`src/rtl/uart_rx_bridge_if.sv`:
```
// Consumer-side byte handshake between the UART receiver and the Wrapper.
// The receiver drives head byte and valid; the consumer answers with ack.
interface uart_rx_bridge_if;
    logic [7:0] UART_RX;
    logic       UART_RX_valid;
    logic       UART_RX_ack;

    modport master (
        output UART_RX,
        output UART_RX_valid,
        input  UART_RX_ack
    );

    modport slave (
        input  UART_RX,
        input  UART_RX_valid,
        output UART_RX_ack
    );
endinterface

```
`src/rtl/uart_rx_bridge.sv`:
```
// 8N1 UART receiver feeding a small byte FIFO with a valid/ack consumer port.
// Framing errors and overruns are reported as one-cycle registered pulses.
module uart_rx_bridge #(
    parameter int CLKS_PER_BIT = 868,
    parameter int FIFO_DEPTH   = 4
) (
    input  logic              CLK,
    input  logic              RESETN,
    input  logic              RX,
    uart_rx_bridge_if.master  rx_if,
    output logic              RX_frame_err,
    output logic              RX_overrun
);

    localparam int TW = $clog2(CLKS_PER_BIT);
    localparam int AW = $clog2(FIFO_DEPTH);
    localparam logic [TW-1:0] HALF_M1 = TW'(CLKS_PER_BIT / 2 - 1);
    localparam logic [TW-1:0] FULL_M1 = TW'(CLKS_PER_BIT - 1);
    localparam logic [TW-1:0] T_ONE   = TW'(1);
    localparam logic [AW:0]   P_ONE   = (AW + 1)'(1);

    typedef enum logic [1:0] {IDLE, START, DATA, STOP} state_e;

    state_e        state_q;
    logic [TW-1:0] timer_q;
    logic [2:0]    bit_idx_q;
    logic [7:0]    shift_q;
    logic          sync_q;
    logic          rx_s_q;
    logic          rx_prev_q;
    logic          frame_err_q;
    logic          overrun_q;

    logic [AW:0]   wr_ptr_q;
    logic [AW:0]   wr_ptr_d;
    logic [AW:0]   rd_ptr_q;
    logic [AW:0]   rd_ptr_d;
    logic [7:0]    mem_q [FIFO_DEPTH];

    logic tick_half;
    logic tick_bit;
    logic push;
    logic pop;
    logic full;
    logic empty;
    logic accept;

    assign tick_half = (timer_q == HALF_M1);
    assign tick_bit  = (timer_q == FULL_M1);
    assign push      = (state_q == STOP) && tick_bit && rx_s_q;

    always_ff @(posedge CLK or negedge RESETN) begin
        if (!RESETN) begin
            sync_q    <= 1'b1;
            rx_s_q    <= 1'b1;
            rx_prev_q <= 1'b1;
        end else begin
            sync_q    <= RX;
            rx_s_q    <= sync_q;
            rx_prev_q <= rx_s_q;
        end
    end

    // Timer counts from 0 on the cycle after each state entry or sample.
    always_ff @(posedge CLK or negedge RESETN) begin
        if (!RESETN) begin
            state_q     <= IDLE;
            timer_q     <= '0;
            bit_idx_q   <= '0;
            shift_q     <= '0;
            frame_err_q <= 1'b0;
        end else begin
            frame_err_q <= 1'b0;
            unique case (state_q)
                IDLE: begin
                    timer_q   <= '0;
                    bit_idx_q <= '0;
                    if (rx_prev_q && !rx_s_q) state_q <= START;
                end
                START: begin
                    if (tick_half) begin
                        timer_q   <= '0;
                        bit_idx_q <= '0;
                        state_q   <= rx_s_q ? IDLE : DATA;
                    end else begin
                        timer_q <= timer_q + T_ONE;
                    end
                end
                DATA: begin
                    if (tick_bit) begin
                        timer_q   <= '0;
                        shift_q   <= {rx_s_q, shift_q[7:1]};
                        bit_idx_q <= bit_idx_q + 3'd1;
                        if (bit_idx_q == 3'd7) state_q <= STOP;
                    end else begin
                        timer_q <= timer_q + T_ONE;
                    end
                end
                STOP: begin
                    if (tick_bit) begin
                        timer_q     <= '0;
                        frame_err_q <= !rx_s_q;
                        state_q     <= IDLE;
                    end else begin
                        timer_q <= timer_q + T_ONE;
                    end
                end
                default: state_q <= IDLE;
            endcase
        end
    end

    assign empty  = (wr_ptr_q == rd_ptr_q);
    assign full   = (wr_ptr_q[AW] != rd_ptr_q[AW]) &&
                    (wr_ptr_q[AW-1:0] == rd_ptr_q[AW-1:0]);
    assign pop    = rx_if.UART_RX_ack && !empty;
    assign accept = push && (!full || pop);

    always_comb begin
        wr_ptr_d = wr_ptr_q;
        rd_ptr_d = rd_ptr_q;
        if (accept) wr_ptr_d = wr_ptr_q + P_ONE;
        if (pop)    rd_ptr_d = rd_ptr_q + P_ONE;
    end

    always_ff @(posedge CLK or negedge RESETN) begin
        if (!RESETN) begin
            wr_ptr_q  <= '0;
            rd_ptr_q  <= '0;
            overrun_q <= 1'b0;
        end else begin
            wr_ptr_q  <= wr_ptr_d;
            rd_ptr_q  <= rd_ptr_d;
            overrun_q <= push && full && !pop;
        end
    end

    // Storage needs no reset: empty entries are masked on the output.
    always_ff @(posedge CLK) begin
        if (accept) mem_q[wr_ptr_q[AW-1:0]] <= shift_q;
    end

    assign rx_if.UART_RX       = empty ? 8'h00 : mem_q[rd_ptr_q[AW-1:0]];
    assign rx_if.UART_RX_valid = !empty;
    assign RX_frame_err        = frame_err_q;
    assign RX_overrun          = overrun_q;

endmodule
```
`src/flat_wrapper.sv`:
```
// flat-port wrapper written by rule: the top's interface ports become plain ports
module uart_rx_bridge_flat 
#(
    parameter int CLKS_PER_BIT = 868,
    parameter int FIFO_DEPTH   = 4
)
  (CLK, RESETN, RX, RX_frame_err, RX_overrun, rx_if_UART_RX, rx_if_UART_RX_valid, rx_if_UART_RX_ack);
  uart_rx_bridge_if rx_if_i ();
  input  logic CLK;
  input  logic RESETN;
  input  logic RX;
  output logic RX_frame_err;
  output logic RX_overrun;
  output wire logic [$bits(rx_if_i.UART_RX)-1:0] rx_if_UART_RX;
  output wire logic [$bits(rx_if_i.UART_RX_valid)-1:0] rx_if_UART_RX_valid;
  input wire logic [$bits(rx_if_i.UART_RX_ack)-1:0] rx_if_UART_RX_ack;
  assign rx_if_UART_RX = rx_if_i.UART_RX;
  assign rx_if_UART_RX_valid = rx_if_i.UART_RX_valid;
  assign rx_if_i.UART_RX_ack = rx_if_UART_RX_ack;
  uart_rx_bridge #(.CLKS_PER_BIT(CLKS_PER_BIT), .FIFO_DEPTH(FIFO_DEPTH)) u_core (.CLK(CLK), .RESETN(RESETN), .RX(RX), .rx_if(rx_if_i), .RX_frame_err(RX_frame_err), .RX_overrun(RX_overrun));
endmodule
```
`config.mk`:
```
export PLATFORM = ihp-sg13g2
export DESIGN_NAME = uart_rx_bridge_flat
export DESIGN_NICKNAME = d
export VERILOG_FILES = /design/src/rtl/uart_rx_bridge_if.sv /design/src/rtl/uart_rx_bridge.sv /design/src/flat_wrapper.sv
export SDC_FILE = /design/constraint.sdc
export NUM_CORES = 1
export LEC_CHECK = 0
export ABC_AREA = 1
export BUFFER_PORTS_ARGS = -buffer_cell sg13g2_buf_2
export CORE_UTILIZATION = 40
export DETAILED_ROUTE_END_ITERATION = 7
export PLACE_DENSITY = 0.68
export SYNTH_ARGS = -nofsm -noshare
export SYNTH_HDL_FRONTEND = slang
export SYNTH_SLANG_ARGS = --single-unit
```
`constraint.sdc`:
```
create_clock -name CLK -period 1.2 [get_ports CLK]
set_input_delay 0.18 -clock CLK [delete_from_list [all_inputs] [get_ports CLK]]
set_output_delay 0.18 -clock CLK [all_outputs]
set_load 0.005 [all_outputs]
```
==> summary.txt, run 1 <==
Status
  • Violated checks: fanout limit, setup timing
  • Status: complete, but fails checks

Layout
  • Final core utilization: 52.5%
  • FF+latch area: 0.00325 mm2
  • Diode count: 0
  • Share of cells above drive strength 1: 17.8%
  • Fillers: 792
  • Multi-input gate area: 0.00242 mm2
  • Design Area, Final: 0.00745 mm2
  • Area Growth Syn to Fin: 25.9%
  • # nets final: 487
  • Post-Layout Cell Count: 495

Clocking
  • CTS root buf: buf_4
  • CTS tree: done
  • Worst-Skew Late Latency: 0.34 ns
  • Clock tree sinks: 66
  • Clock transition at path regs: 0.03 ns
  • Total CTS buffers: 17
  • H-tree depth: 4
  • CTS max path bufs: 2

Die
  • Die footprint: 0.0245 mm2
  • I/O pin count: 15
  • Placement row count: 31
  • Die Span Y: 157 um
  • Core area: 0.0142 mm2
  • Tapcells: 0
  • Die Span X: 157 um
  • Initial Utilization: 41.7%

Synthesis
  • Cell count after synthesis: 370
  • Cell area after synthesis: 0.00592 mm2
  • Largest family of logic cells by synthesized area: simple AND/OR/NAND/NOR gates
  • Post-synthesis mux area share: 2.15%
  • Xor/xnor share of the synthesized area: 3.43%
  • Syn Area/Cell: 16.0 um2
  • Seq/Total Area, Yosys: 54.6%
  • Post-synthesis simple-gate area fraction: 27.9%
  • Synthesized flop and latch total: 66
  • Count of different cell masters after synthesis: 28
  • Complex-gate fraction of the synthesized area: 6.26%
  • Synth warn: 1

Route
  • DRT Metal2 WL: 5440 um
  • Vias per inst: 5.44
  • Remaining antenna violation count: 0
  • Via count: 2691
  • Remaining DRCs: 0
  • Detailed Routing Iterations Pass 1: 4
  • 1st-iter DRT viols: 155
  • Metal4 WL: 151 um
  • Metal3 WL: 4460 um
  • Final Routed Wirelength: 10100 um
  • DR WL/cell: 20.3 um

Setup path
  • Data required, critical path: 1.02 ns
  • Worst path arrival time: 1.12 ns
  • Max FO, Critical Path: 7
  • Worst path slowest cell: dfrbpq_2
  • CP max stage delay: 0.21 ns
  • Crit path kind: flop to output pin
  • Crit path launch type: flop
  • Critical-path cell list: buf_8 -> buf_16 -> o21ai_1 -> a21oi_1 -> a221oi_1 -> nor2_1 -> buf_2
  • Crit end category: output pin

STA
  • Final Hold Fails: 0
  • Slew margin rel.: 89.1%
  • RSZ-0062 raised after global routing: true
  • Final worst setup slack: -0.100 ns
  • Final worst path period share: 108%
  • Slew @ Worst Pin: 0.273 ns
  • FMAX: 769 MHz
  • Clock skew: 0.00943 ns
  • Fin. max-slew vios: 0
  • Max-fanout violation count: 1
  • Tmin final: 1.30 ns
  • Endpoints failing setup: 9

Global routing
  • Largest net degree at the start of global routing: 17
  • Initial antenna violation count: 0
  • Global Route Usage Sum: 5.95%
  • GRT Residual Overflow: 0
  • Global-route wire length before repair: 16500 um
  • Vias in the first global route: 2764

Job
  • MaxCap Viol Count: 0

Pwr
  • Sw power: 1.50 mW
  • Flop pwr share: 51.8%
  • PwrDens: 848 mW/mm2
  • Logic pwr share: 21.2%
  • Int Pwr: 4.82 mW
  • Worst VDD drop: 0.0138 V
  • Clk pwr share: 27.0%
  • Pleak: 466 nW
  • Sw Ratio: 23.7%

Place
  • Gpl congestion: 0.449
  • DP Wirelength: 7170 um
  • IO Port Bufs: 14
  • Dpl ws: 0.0379 ns
  • Post-Place Cell Area: 0.00645 mm2
  • Placed Cells: 438

Hold path
  • Hold crit path type: primary input to flop
critical path, delay by kind of cell (launching register included):
kind | cells | cell delay, ns
buffers and inverters | 3 | 0.25
AOI/OAI and AO/OA | 3 | 0.25
DFF | 1 | 0.21
and+or+nand+nor | 1 | 0.07
path summary, 6_finish.rpt:
| kind | start | endpoint | slack [ns] | cells after the start |
|---|---|---|---|---|
| max | u_core.rd_ptr_q[0] | rx_if_UART_RX[4] | -0.10 | 7 |
| min | rx_if_UART_RX_ack | u_core.rd_ptr_q[0] | 0.07 | 3 |
| max reg2reg | u_core.timer_q[1] | u_core.mem_q[3][4] | 0.03 | 8 |
| min in group asynchronous | RESETN | u_core.timer_q[4] | 0.08 | 1 |
| max in group asynchronous | RESETN | u_core.bit_idx_q[1] | 0.78 | 2 |
| min reg2reg | u_core.sync_q | u_core.rx_s_q | 0.19 | 0 |
cells by family (layout without fill, tap and decap cells):
logic type | count (synthesis) | after routing
other cells | 1 | 32
flops | 66 | 66
simple gates | 204 | 204
buf+inv | 42 | 136
mux | 7 | 7
xor+xnor | 14 | 14
compound gates | 36 | 36
power by group through the flow:
stage / logic [mW] / registers (mW) / clock network [mW]
final: 1.34 / 3.27 / 1.71
after global routing: 1.48 / 3.28 / 1.83
after floorplan: 0.615 / 3.28 / 0
after CTS: 1.17 / 3.26 / 1.74
after detailed placement: 0.985 / 3.29 / 0
after global placement: 0.972 / 3.28 / 0
cell usage in the layout (no fill, tap or decap), drive strengths merged:
cell and instances:
inv 44, a21oi 16, tiehi 32, nand4 4, o21ai 12, nand2 97, nand3 41, or2 1
nor2b 4, dfrbpq 66, nor4 1, dlygate4sd3 1, buf 91, nor2 39, nand2b 5, a221oi 8
xnor2 11, mux2 7, nor3 12, xor2 3
routing by layer:
metal | share of wire [%] | global-route usage (%) | vias to the layer above
Metal1 | - | - | 1476
Metal2 | 54 | 14.3 | 1173
Metal3 | 44 | 9.92 | 42
Metal4 | 1.5 | 0 | 0
Metal5 | 0 | 0 | -
state kept, by name, indices dropped and copies added (netlist names):
signal	flops
u_core.RX_overrun	1
u_core.bit_idx_q	3
u_core.rx_prev_q	1
u_core.state_q	2
u_core.mem_q	32
u_core.rd_ptr_q	3
u_core.RX_frame_err	1
u_core.rx_s_q	1
u_core.sync_q	1
u_core.shift_q	8
u_core.wr_ptr_q	3
u_core.timer_q	10
synthesized netlist by cell type:
cell type | count | share of area (%)
nand2_1 | 94 | 12
dfrbpq_1 | 66 | 55
nand3_1 | 41 | 6.3
nor2_1 | 36 | 4.4
inv_1 | 27 | 2.5
a21oi_1 | 16 | 2.5
o21ai_1 | 12 | 1.8
xnor2_1 | 11 | 2.7
nor3_1 | 10 | 1.5
a221oi_1 | 8 | 2.0
mux2_1 | 7 | 2.1
buf_1 | 6 | 0.74
nand2b_1 | 5 | 0.77
nand4_1 | 4 | 0.74
buf_8 | 3 | 1.2
nand2_2 | 3 | 0.55
nor2_2 | 3 | 0.55
nor2b_1 | 3 | 0.46
xor2_1 | 3 | 0.74
buf_2 | 2 | 0.31
inv_4 | 2 | 0.37
nor3_2 | 2 | 0.55
buf_4 | 1 | 0.25
inv_2 | 1 | 0.12
nor2b_2 | 1 | 0.21
nor4_1 | 1 | 0.18
or2_1 | 1 | 0.15
tiehi | 1 | 0.12
final cells by class:
| class | instances | area share (%) |
|---|---|---|
| flip-flops and latches | 66 | 43.6 |
| multi-input cells | 261 | 32.5 |
| repair buffers | 75 | 11.9 |
| clock buffers | 17 | 5.26 |
| tie cells | 32 | 3.12 |
| inverters | 30 | 2.51 |
| clock inverters | 14 | 1.02 |
per-stage QoR:
| stage | hold WS [ns] | total power, mW | setup TNS [ns] |
|---|---|---|---|
| 2_1_floorplan | 0.184 | 3.89 | 0 |
| 3_3_place_gp | 0.186 | 4.26 | 0 |
| 3_5_place_dp | 0.184 | 4.28 | 0 |
| 4_1_cts | 0.0540 | 6.17 | -1.03 |
| 5_1_grt | 0.0540 | 6.60 | -2.90 |
| 6_report | 0.0695 | 6.32 | -0.738 |
timing repair:
| action | in CTS | in global routing |
|---|---|---|
| gates resized for setup | 18 | 33 |
| setup buffers | 9 | 17 |
| hold endpoints to repair | 1 | 0 |
| setup endpoints to repair | 9 | 58 |
| cloned | 0 | 0 |
| pin swaps | 13 | 17 |
| hold buffers | 1 | 0 |
(Power assumes the default switching activity.)
==> inputs of run 2 (changes only) <==
- clock period: 1.2 -> 1.1 ns (I/O delays scaled with it)
==> run 2 against run 1 <==
The run still ends with fanout limit, setup timing unresolved. Non-clock buffer count up 14. Die area unchanged. Final cell count increased by 3.0%. Final area rose by 3.7%. Sequential share of layout area decreased by 1.5 points. Largest cell class unchanged. Utilization is 1.9 points higher. Clock skew is 0.0050 ns lower. Highest routed layer is now Metal5. Largest power group unchanged. Wire length increased by 7.0%. Count of clock-buffer cells in the layout grew 1.
==> summary.txt, run 2 (synthesis results as in run 1) <==
Layout
  • Most frequent cells in the layout: nand2_1, dfrbpq_1, buf_1, nand3_1, inv_1
  • Commonest non-fill, non-tap cell in the layout: nand2_1
  • Final core utilization: 54.5% (+1.9 points)
  • Area Growth Syn to Fin: 30.5%
  • Diode count: 0 (unchanged)
  • Max reg flops: 32 (unchanged)
  • Post-Layout Cell Count: 510 (+3.0%)
  • # nets final: 501 (+2.9%)
  • Share of cells above drive strength 1: 23.9% (+6.1 points)
  • Design Area, Final: 0.00772 mm2 (+3.7%)

Clocking
  • CTS tree: done
  • Clock tree sinks: 66 (unchanged)
  • Clock transition at path regs: 0.03 ns (about the same)
  • CTS root buf: buf_4
  • Total CTS buffers: 17 (unchanged)
  • Worst-Skew Late Latency: 0.34 ns (about the same)
  • CTS max path bufs: 2 (unchanged)
  • H-tree depth: 4 (unchanged)

Setup path
  • Worst setup path start: u_core.rd_ptr_q[0]
  • Crit path launch type: flop
  • Crit path capture: rx_if_UART_RX[0]
  • R2r startpoint: u_core.timer_q[2]
  • RR Endpoint: u_core.mem_q[3][4]
  • Max FO, Critical Path: 7 (unchanged)
  • FF-to-FF setup slack: -0.08 ns (-0.11 ns)
  • Data required, critical path: 0.94 ns (-0.08 ns)
  • Worst reg2reg path depth: 9 (+1)
  • Crit end category: output pin
  • Crit path kind: flop to output pin
  • Worst path arrival time: 1.12 ns (about the same)

Pwr
  • Worst VDD drop: 0.0164 V (+19%)
  • Pleak: 452 nW (-2.9%)
  • PwrDens: 903 mW/mm2 (+6.5%)

Die
  • Placement row count: 31 (unchanged)
  • Die footprint: 0.0245 mm2 (unchanged)
  • I/O pin count: 15 (unchanged)
  • Die Span Y: 157 um (unchanged)
  • Tapcells: 0 (unchanged)
  • Initial Utilization: 41.7% (unchanged)
  • Core area: 0.0142 mm2 (unchanged)
  • Die Span X: 157 um (unchanged)

Hold path
  • Hold crit path type: primary input to flop

STA
  • Slew margin rel.: 91.5% (+2.3 points)
  • Endpoints failing setup: 47 (+38)
  • Max-fanout violation count: 1 (unchanged)
  • Final worst path period share: 117%
  • RSZ-0062 raised after global routing: true
  • Tmin final: 1.29 ns
  • Final worst setup slack: -0.186 ns (-0.0858 ns)
  • Final Hold Fails: 0 (unchanged)
  • Clock skew: 0.00443 ns (-0.00500 ns)
  • Slew @ Worst Pin: 0.214 ns (-0.0589 ns)
  • Fin. max-slew vios: 0 (unchanged)
  • FMAX: 778 MHz

Route
  • Detailed Routing Iterations Pass 1: 4 (unchanged)
  • Vias per inst: 5.46 (+0.52%)
  • DR WL/cell: 21.1 um (+3.8%)
  • 1st-iter DRT viols: 145 (-6.5%)
  • Via count: 2787 (+3.6%)
  • Remaining antenna violation count: 0 (unchanged)
  • Remaining DRCs: 0 (unchanged)
  • Final Routed Wirelength: 10800 um (+7.0%)

Global routing
  • GRT Residual Overflow: 0 (unchanged)
  • Initial antenna violation count: 0 (unchanged)
  • Vias in the first global route: 2781 (+0.62%)
  • Largest net degree at the start of global routing: 17 (unchanged)
  • Global-route wire length before repair: 16500 um (-0.39%)
  • Global Route Usage Sum: 6.01% (+0.057 points)

Job
  • MaxCap Viol Count: 0 (unchanged)

Place
  • IO Port Bufs: 14 (unchanged)
  • DP Wirelength: 7270 um (+1.4%)
  • Placed Cells: 446 (+1.8%)
  • Post-Place Cell Area: 0.00656 mm2 (+1.6%)
  • Gpl congestion: 0.449 (+0.11%)

Status
  • Violated checks: fanout limit, setup timing
  • Status: complete, but fails checks
## run 2: worst min-delay path by stage
stage,start,endpoint,slack [ns],depth (start not counted)
3_5_place_dp,u_core.sync_q,u_core.rx_s_q,0.19,0
2_1_floorplan,u_core.sync_q,u_core.rx_s_q,0.18,0
3_3_place_gp,u_core.sync_q,u_core.rx_s_q,0.18,0
4_1_cts,rx_if_UART_RX_ack,u_core.rd_ptr_q[1],0.03,3
6_report,rx_if_UART_RX_ack,u_core.rd_ptr_q[1],0.04,3
5_1_grt,rx_if_UART_RX_ack,u_core.rd_ptr_q[1],0.02,3
## run 2: stage by stage
step	TNS, ns	hold slack (ns)	power, mW	setup WS [ns]
2_1_floorplan	-0.835	0.184	4.26	-0.0294
3_3_place_gp	0	0.184	4.66	0.00891
3_5_place_dp	-0.0630	0.185	4.69	-0.0163
4_1_cts	-1.56	0.0264	6.82	-0.204
5_1_grt	-8.05	0.0154	7.29	-0.318
6_report	-3.45	0.0418	6.97	-0.186
## run 2: layout make-up
class | count | area [um2]
Fill cell | 781 | 6450
Sequential cell | 66 | 3250
Multi-Input combinational cell | 261 | 2520
Timing Repair Buffer | 89 | 1050
Clock buffer | 18 | 399
Tie cell | 32 | 232
Inverter | 30 | 194
Clock inverter | 14 | 76.2
## run 2: critical path, stage by stage (launching register included)
cell and delay [ns]:
dfrbpq_2 0.20, buf_8 0.09, buf_2 0.08, o21ai_1 0.10, a21oi_1 0.06, a221oi_1 0.10, nor2_1 0.07, buf_2 0.08
## run 2: timing repair
action | in CTS | in global routing
hold buffers | 1 | 0
pin swaps | 20 | 24
setup buffers | 17 | 16
endpoints found under the hold margin | 1 | 0
setup endpoints to repair | 36 | 63
resized for setup | 21 | 56
## run 2: layer usage
metal | GRT usage (%) | wire length, um | vias up
Metal1 | - | - | 1495
Metal2 | 14.9 | 5910 | 1233
Metal3 | 9.70 | 4540 | 57
Metal4 | 0 | 282 | 2
Metal5 | 0 | 16 | -
## run 2: power breakdown
| group | internal [mW] | switching (mW) |
|---|---|---|
| registers | 3.48 | 0.0882 |
| logic | 0.691 | 0.864 |
| clock network | 1.14 | 0.711 |
==> inputs of run 3 (changes only) <==
- HOLD_SLACK_MARGIN: not set -> 0.03
- PLACE_DENSITY: 0.68 -> 0.65
- SETUP_SLACK_MARGIN: not set -> 0.5
- clock period: 1.1 -> 1.3 ns (I/O delays scaled with it)
==> run 3 against run 2 <==
The run still ends with fanout limit, setup timing unresolved. Power down 11%. Clock skew up 0.0011 ns. Clock power shrank 15%. Sequential power decreased by 15%. Highest routed layer is now Metal4. Count of clock-buffer cells in the layout did not move. Critical path type unchanged. Largest power group unchanged. Via count is 6.5% higher. Global-route usage grew 0.81 points. Non-clock buffer count rose by 21. Critical path depth unchanged. Register-to-register slack about the same. Critical endpoint is now rx_if_UART_RX[6].
==> summary.txt, run 3 (synthesis results as in run 1) <==
Status
  • Status: complete, but fails checks
  • Violated checks: fanout limit, setup timing

Die
  • Core area: 0.0142 mm2 (unchanged)
  • Die footprint: 0.0245 mm2 (unchanged)
  • Placement row count: 31 (unchanged)
  • Die Span Y: 157 um (unchanged)
  • Tapcells: 0 (unchanged)
  • Initial Utilization: 41.7% (unchanged)
  • Die Span X: 157 um (unchanged)
  • I/O pin count: 15 (unchanged)

Layout
  • Final core utilization: 57.6% (+3.1 points)
  • Area Growth Syn to Fin: 38.0%
  • Commonest non-fill, non-tap cell in the layout: dfrbpq_1
  • # nets final: 522 (+4.2%)
  • Most frequent cells in the layout: dfrbpq_1, nand2_2, buf_1, nand2_1, buf_2
  • Share of cells above drive strength 1: 36.7% (+13 points)
  • Max reg flops: 32 (unchanged)
  • Diode count: 0 (unchanged)

Clocking
  • H-tree depth: 4 (unchanged)
  • CTS tree: done
  • Clock transition at path regs: 0.03 ns (about the same)
  • CTS root buf: buf_4
  • Clock tree sinks: 66 (unchanged)
  • Total CTS buffers: 17 (unchanged)
  • CTS max path bufs: 2 (unchanged)
  • Worst-Skew Late Latency: 0.33 ns (about the same)

Place
  • IO Port Bufs: 14 (unchanged)
  • Gpl congestion: 0.448 (-0.33%)
  • DP Wirelength: 7320 um (+0.60%)

Route
  • Final Routed Wirelength: 11800 um (+9.7%)
  • DRT Metal2 WL: 6630 um (+12%)
  • Vias per inst: 5.59 (+2.3%)
  • DR WL/cell: 22.2 um (+5.3%)
  • Metal3 WL: 4640 um (+2.1%)
  • Via count: 2969 (+6.5%)
  • 1st-iter DRT viols: 169 (+17%)
  • Detailed Routing Iterations Pass 1: 4 (unchanged)
  • Remaining DRCs: 0 (unchanged)
  • Remaining antenna violation count: 0 (unchanged)
  • Metal4 WL: 526 um (+87%)

STA
  • Slew @ Worst Pin: 0.247 ns (+0.0326 ns)
  • Final worst path period share: 108%
  • Slew margin rel.: 90.2% (-1.3 points)
  • Endpoints failing setup: 10 (-79%)
  • Max-fanout violation count: 1 (unchanged)
  • RSZ-0062 raised after global routing: true
  • Hold slack: 0.0729 ns (+0.0312 ns)
  • Fin. max-slew vios: 0 (unchanged)
  • Tmin final: 1.41 ns
  • Clock skew: 0.00551 ns (+0.00108 ns)
  • Final Hold Fails: 0 (unchanged)
  • FMAX: 711 MHz
  • Final worst setup slack: -0.107 ns (+0.0794 ns)

Global routing
  • Largest net degree at the start of global routing: 17 (unchanged)
  • GRT Residual Overflow: 0 (unchanged)
  • Vias in the first global route: 2979 (+7.1%)
  • Global Route Usage Sum: 6.82% (+0.81 points)
  • Global-route wire length before repair: 18900 um (+15%)
  • Initial antenna violation count: 0 (unchanged)

Pwr
  • Sw power: 1.52 mW (-8.5%)
  • Flop pwr share: 48.5% (-2.6 points)
  • PwrDens: 761 mW/mm2 (-16%)
  • Sw Ratio: 24.5% (+0.63 points)
  • Total power: 6.22 mW (-11%)
  • Logic pwr share: 26.0% (+3.7 points)
  • Int Pwr: 4.69 mW (-12%)
  • Clk pwr share: 25.4% (-1.2 points)
  • Pleak: 433 nW (-4.3%)
  • Worst VDD drop: 0.0106 V (-35%)

Hold path
  • Hold crit path type: primary input to flop

Setup path
  • Crit end category: output pin
  • Data required, critical path: 1.11 ns (+0.17 ns)
  • Max FO, Critical Path: 8 (+1)
  • Crit path launch type: flop
  • Crit path kind: flop to output pin
  • Worst path arrival time: 1.21 ns (+0.09 ns)

Job
  • MaxCap Viol Count: 0 (unchanged)
## run 3: cell count changes in the layout (fill, tap and decap cells not counted), sizes merged
cell  delta
buf     +21
## run 3: cell type report
class / instances / area [um2]
flip-flops and latches: 66 / 3250
clock inverters: 14 / 76.2
clock buffers: 18 / 399
inverters: 30 / 196
fillers: 744 / 6010
tie cells: 32 / 232
multi-input cells: 261 / 2730
repair buffers: 110 / 1270
## run 3: layer usage
| layer | share of wire, % | vias to the layer above | GRT usage (%) |
|---|---|---|---|
| Metal3 | 39 | 93 | 9.52 |
| Metal2 | 56 | 1332 | 18.7 |
| Metal4 | 4.5 | 0 | 0.149 |
| Metal1 | - | 1544 | - |
| Metal5 | 0 | - | 0 |
## run 3: per-stage QoR
stage          setup TNS [ns]  cell area, um2  cells  setup WS (ns)
3_3_place_gp                0            6440    437          0.100
6_report               -0.838            8160    531         -0.107
5_1_grt                 -2.14            8160    531         -0.221
3_5_place_dp                0            6440    437         0.0435
4_1_cts                -0.476            7790    513        -0.0932
2_1_floorplan               0            6230    401          0.171
## run 3: worst max-delay path: stages, from the launching register on
cell and delay, ns:
dfrbpq_2 0.20, buf_8 0.08, buf_16 0.07, buf_8 0.07, nor2_2 0.15, a221oi_1 0.13, nor2_1 0.09, buf_2 0.09
## run 3: worst paths after layout
| kind | start | to | slack, ns | cells past startpoint |
|---|---|---|---|---|
| max in group asynchronous | RESETN | u_core.wr_ptr_q[1] | 0.91 | 2 |
| setup reg to reg | u_core.rd_ptr_q[0] | u_core.rd_ptr_q[1] | -0.08 | 15 |
| hold / removal | rx_if_UART_RX_ack | u_core.rd_ptr_q[0] | 0.07 | 3 |
| hold reg to reg | u_core.sync_q | u_core.rx_s_q | 0.19 | 0 |
| setup / recovery | u_core.rd_ptr_q[0] | rx_if_UART_RX[6] | -0.11 | 7 |
| min in group asynchronous | RESETN | u_core.sync_q | 0.10 | 1 |
## run 3: timing repair
| action | CTS | global route |
|---|---|---|
| setup endpoints to repair | 70 | 73 |
| setup buffers | 43 | 18 |
| endpoints found under the hold margin | 1 | 0 |
| cloned | 0 | 0 |
| gates resized for setup | 107 | 50 |
| pin swaps | 39 | 37 |
| hold buffers | 1 | 0 |
## run 3: power groups by stage
stage / clock network [mW] / registers, mW / logic [mW]
floorplan: 0 / 3.05 / 0.643
global placement: 0 / 3.05 / 0.903
detailed placement: 0 / 3.05 / 0.915
CTS: 1.60 / 3.02 / 1.29
global route: 1.71 / 3.02 / 1.79
finish: 1.58 / 3.02 / 1.62
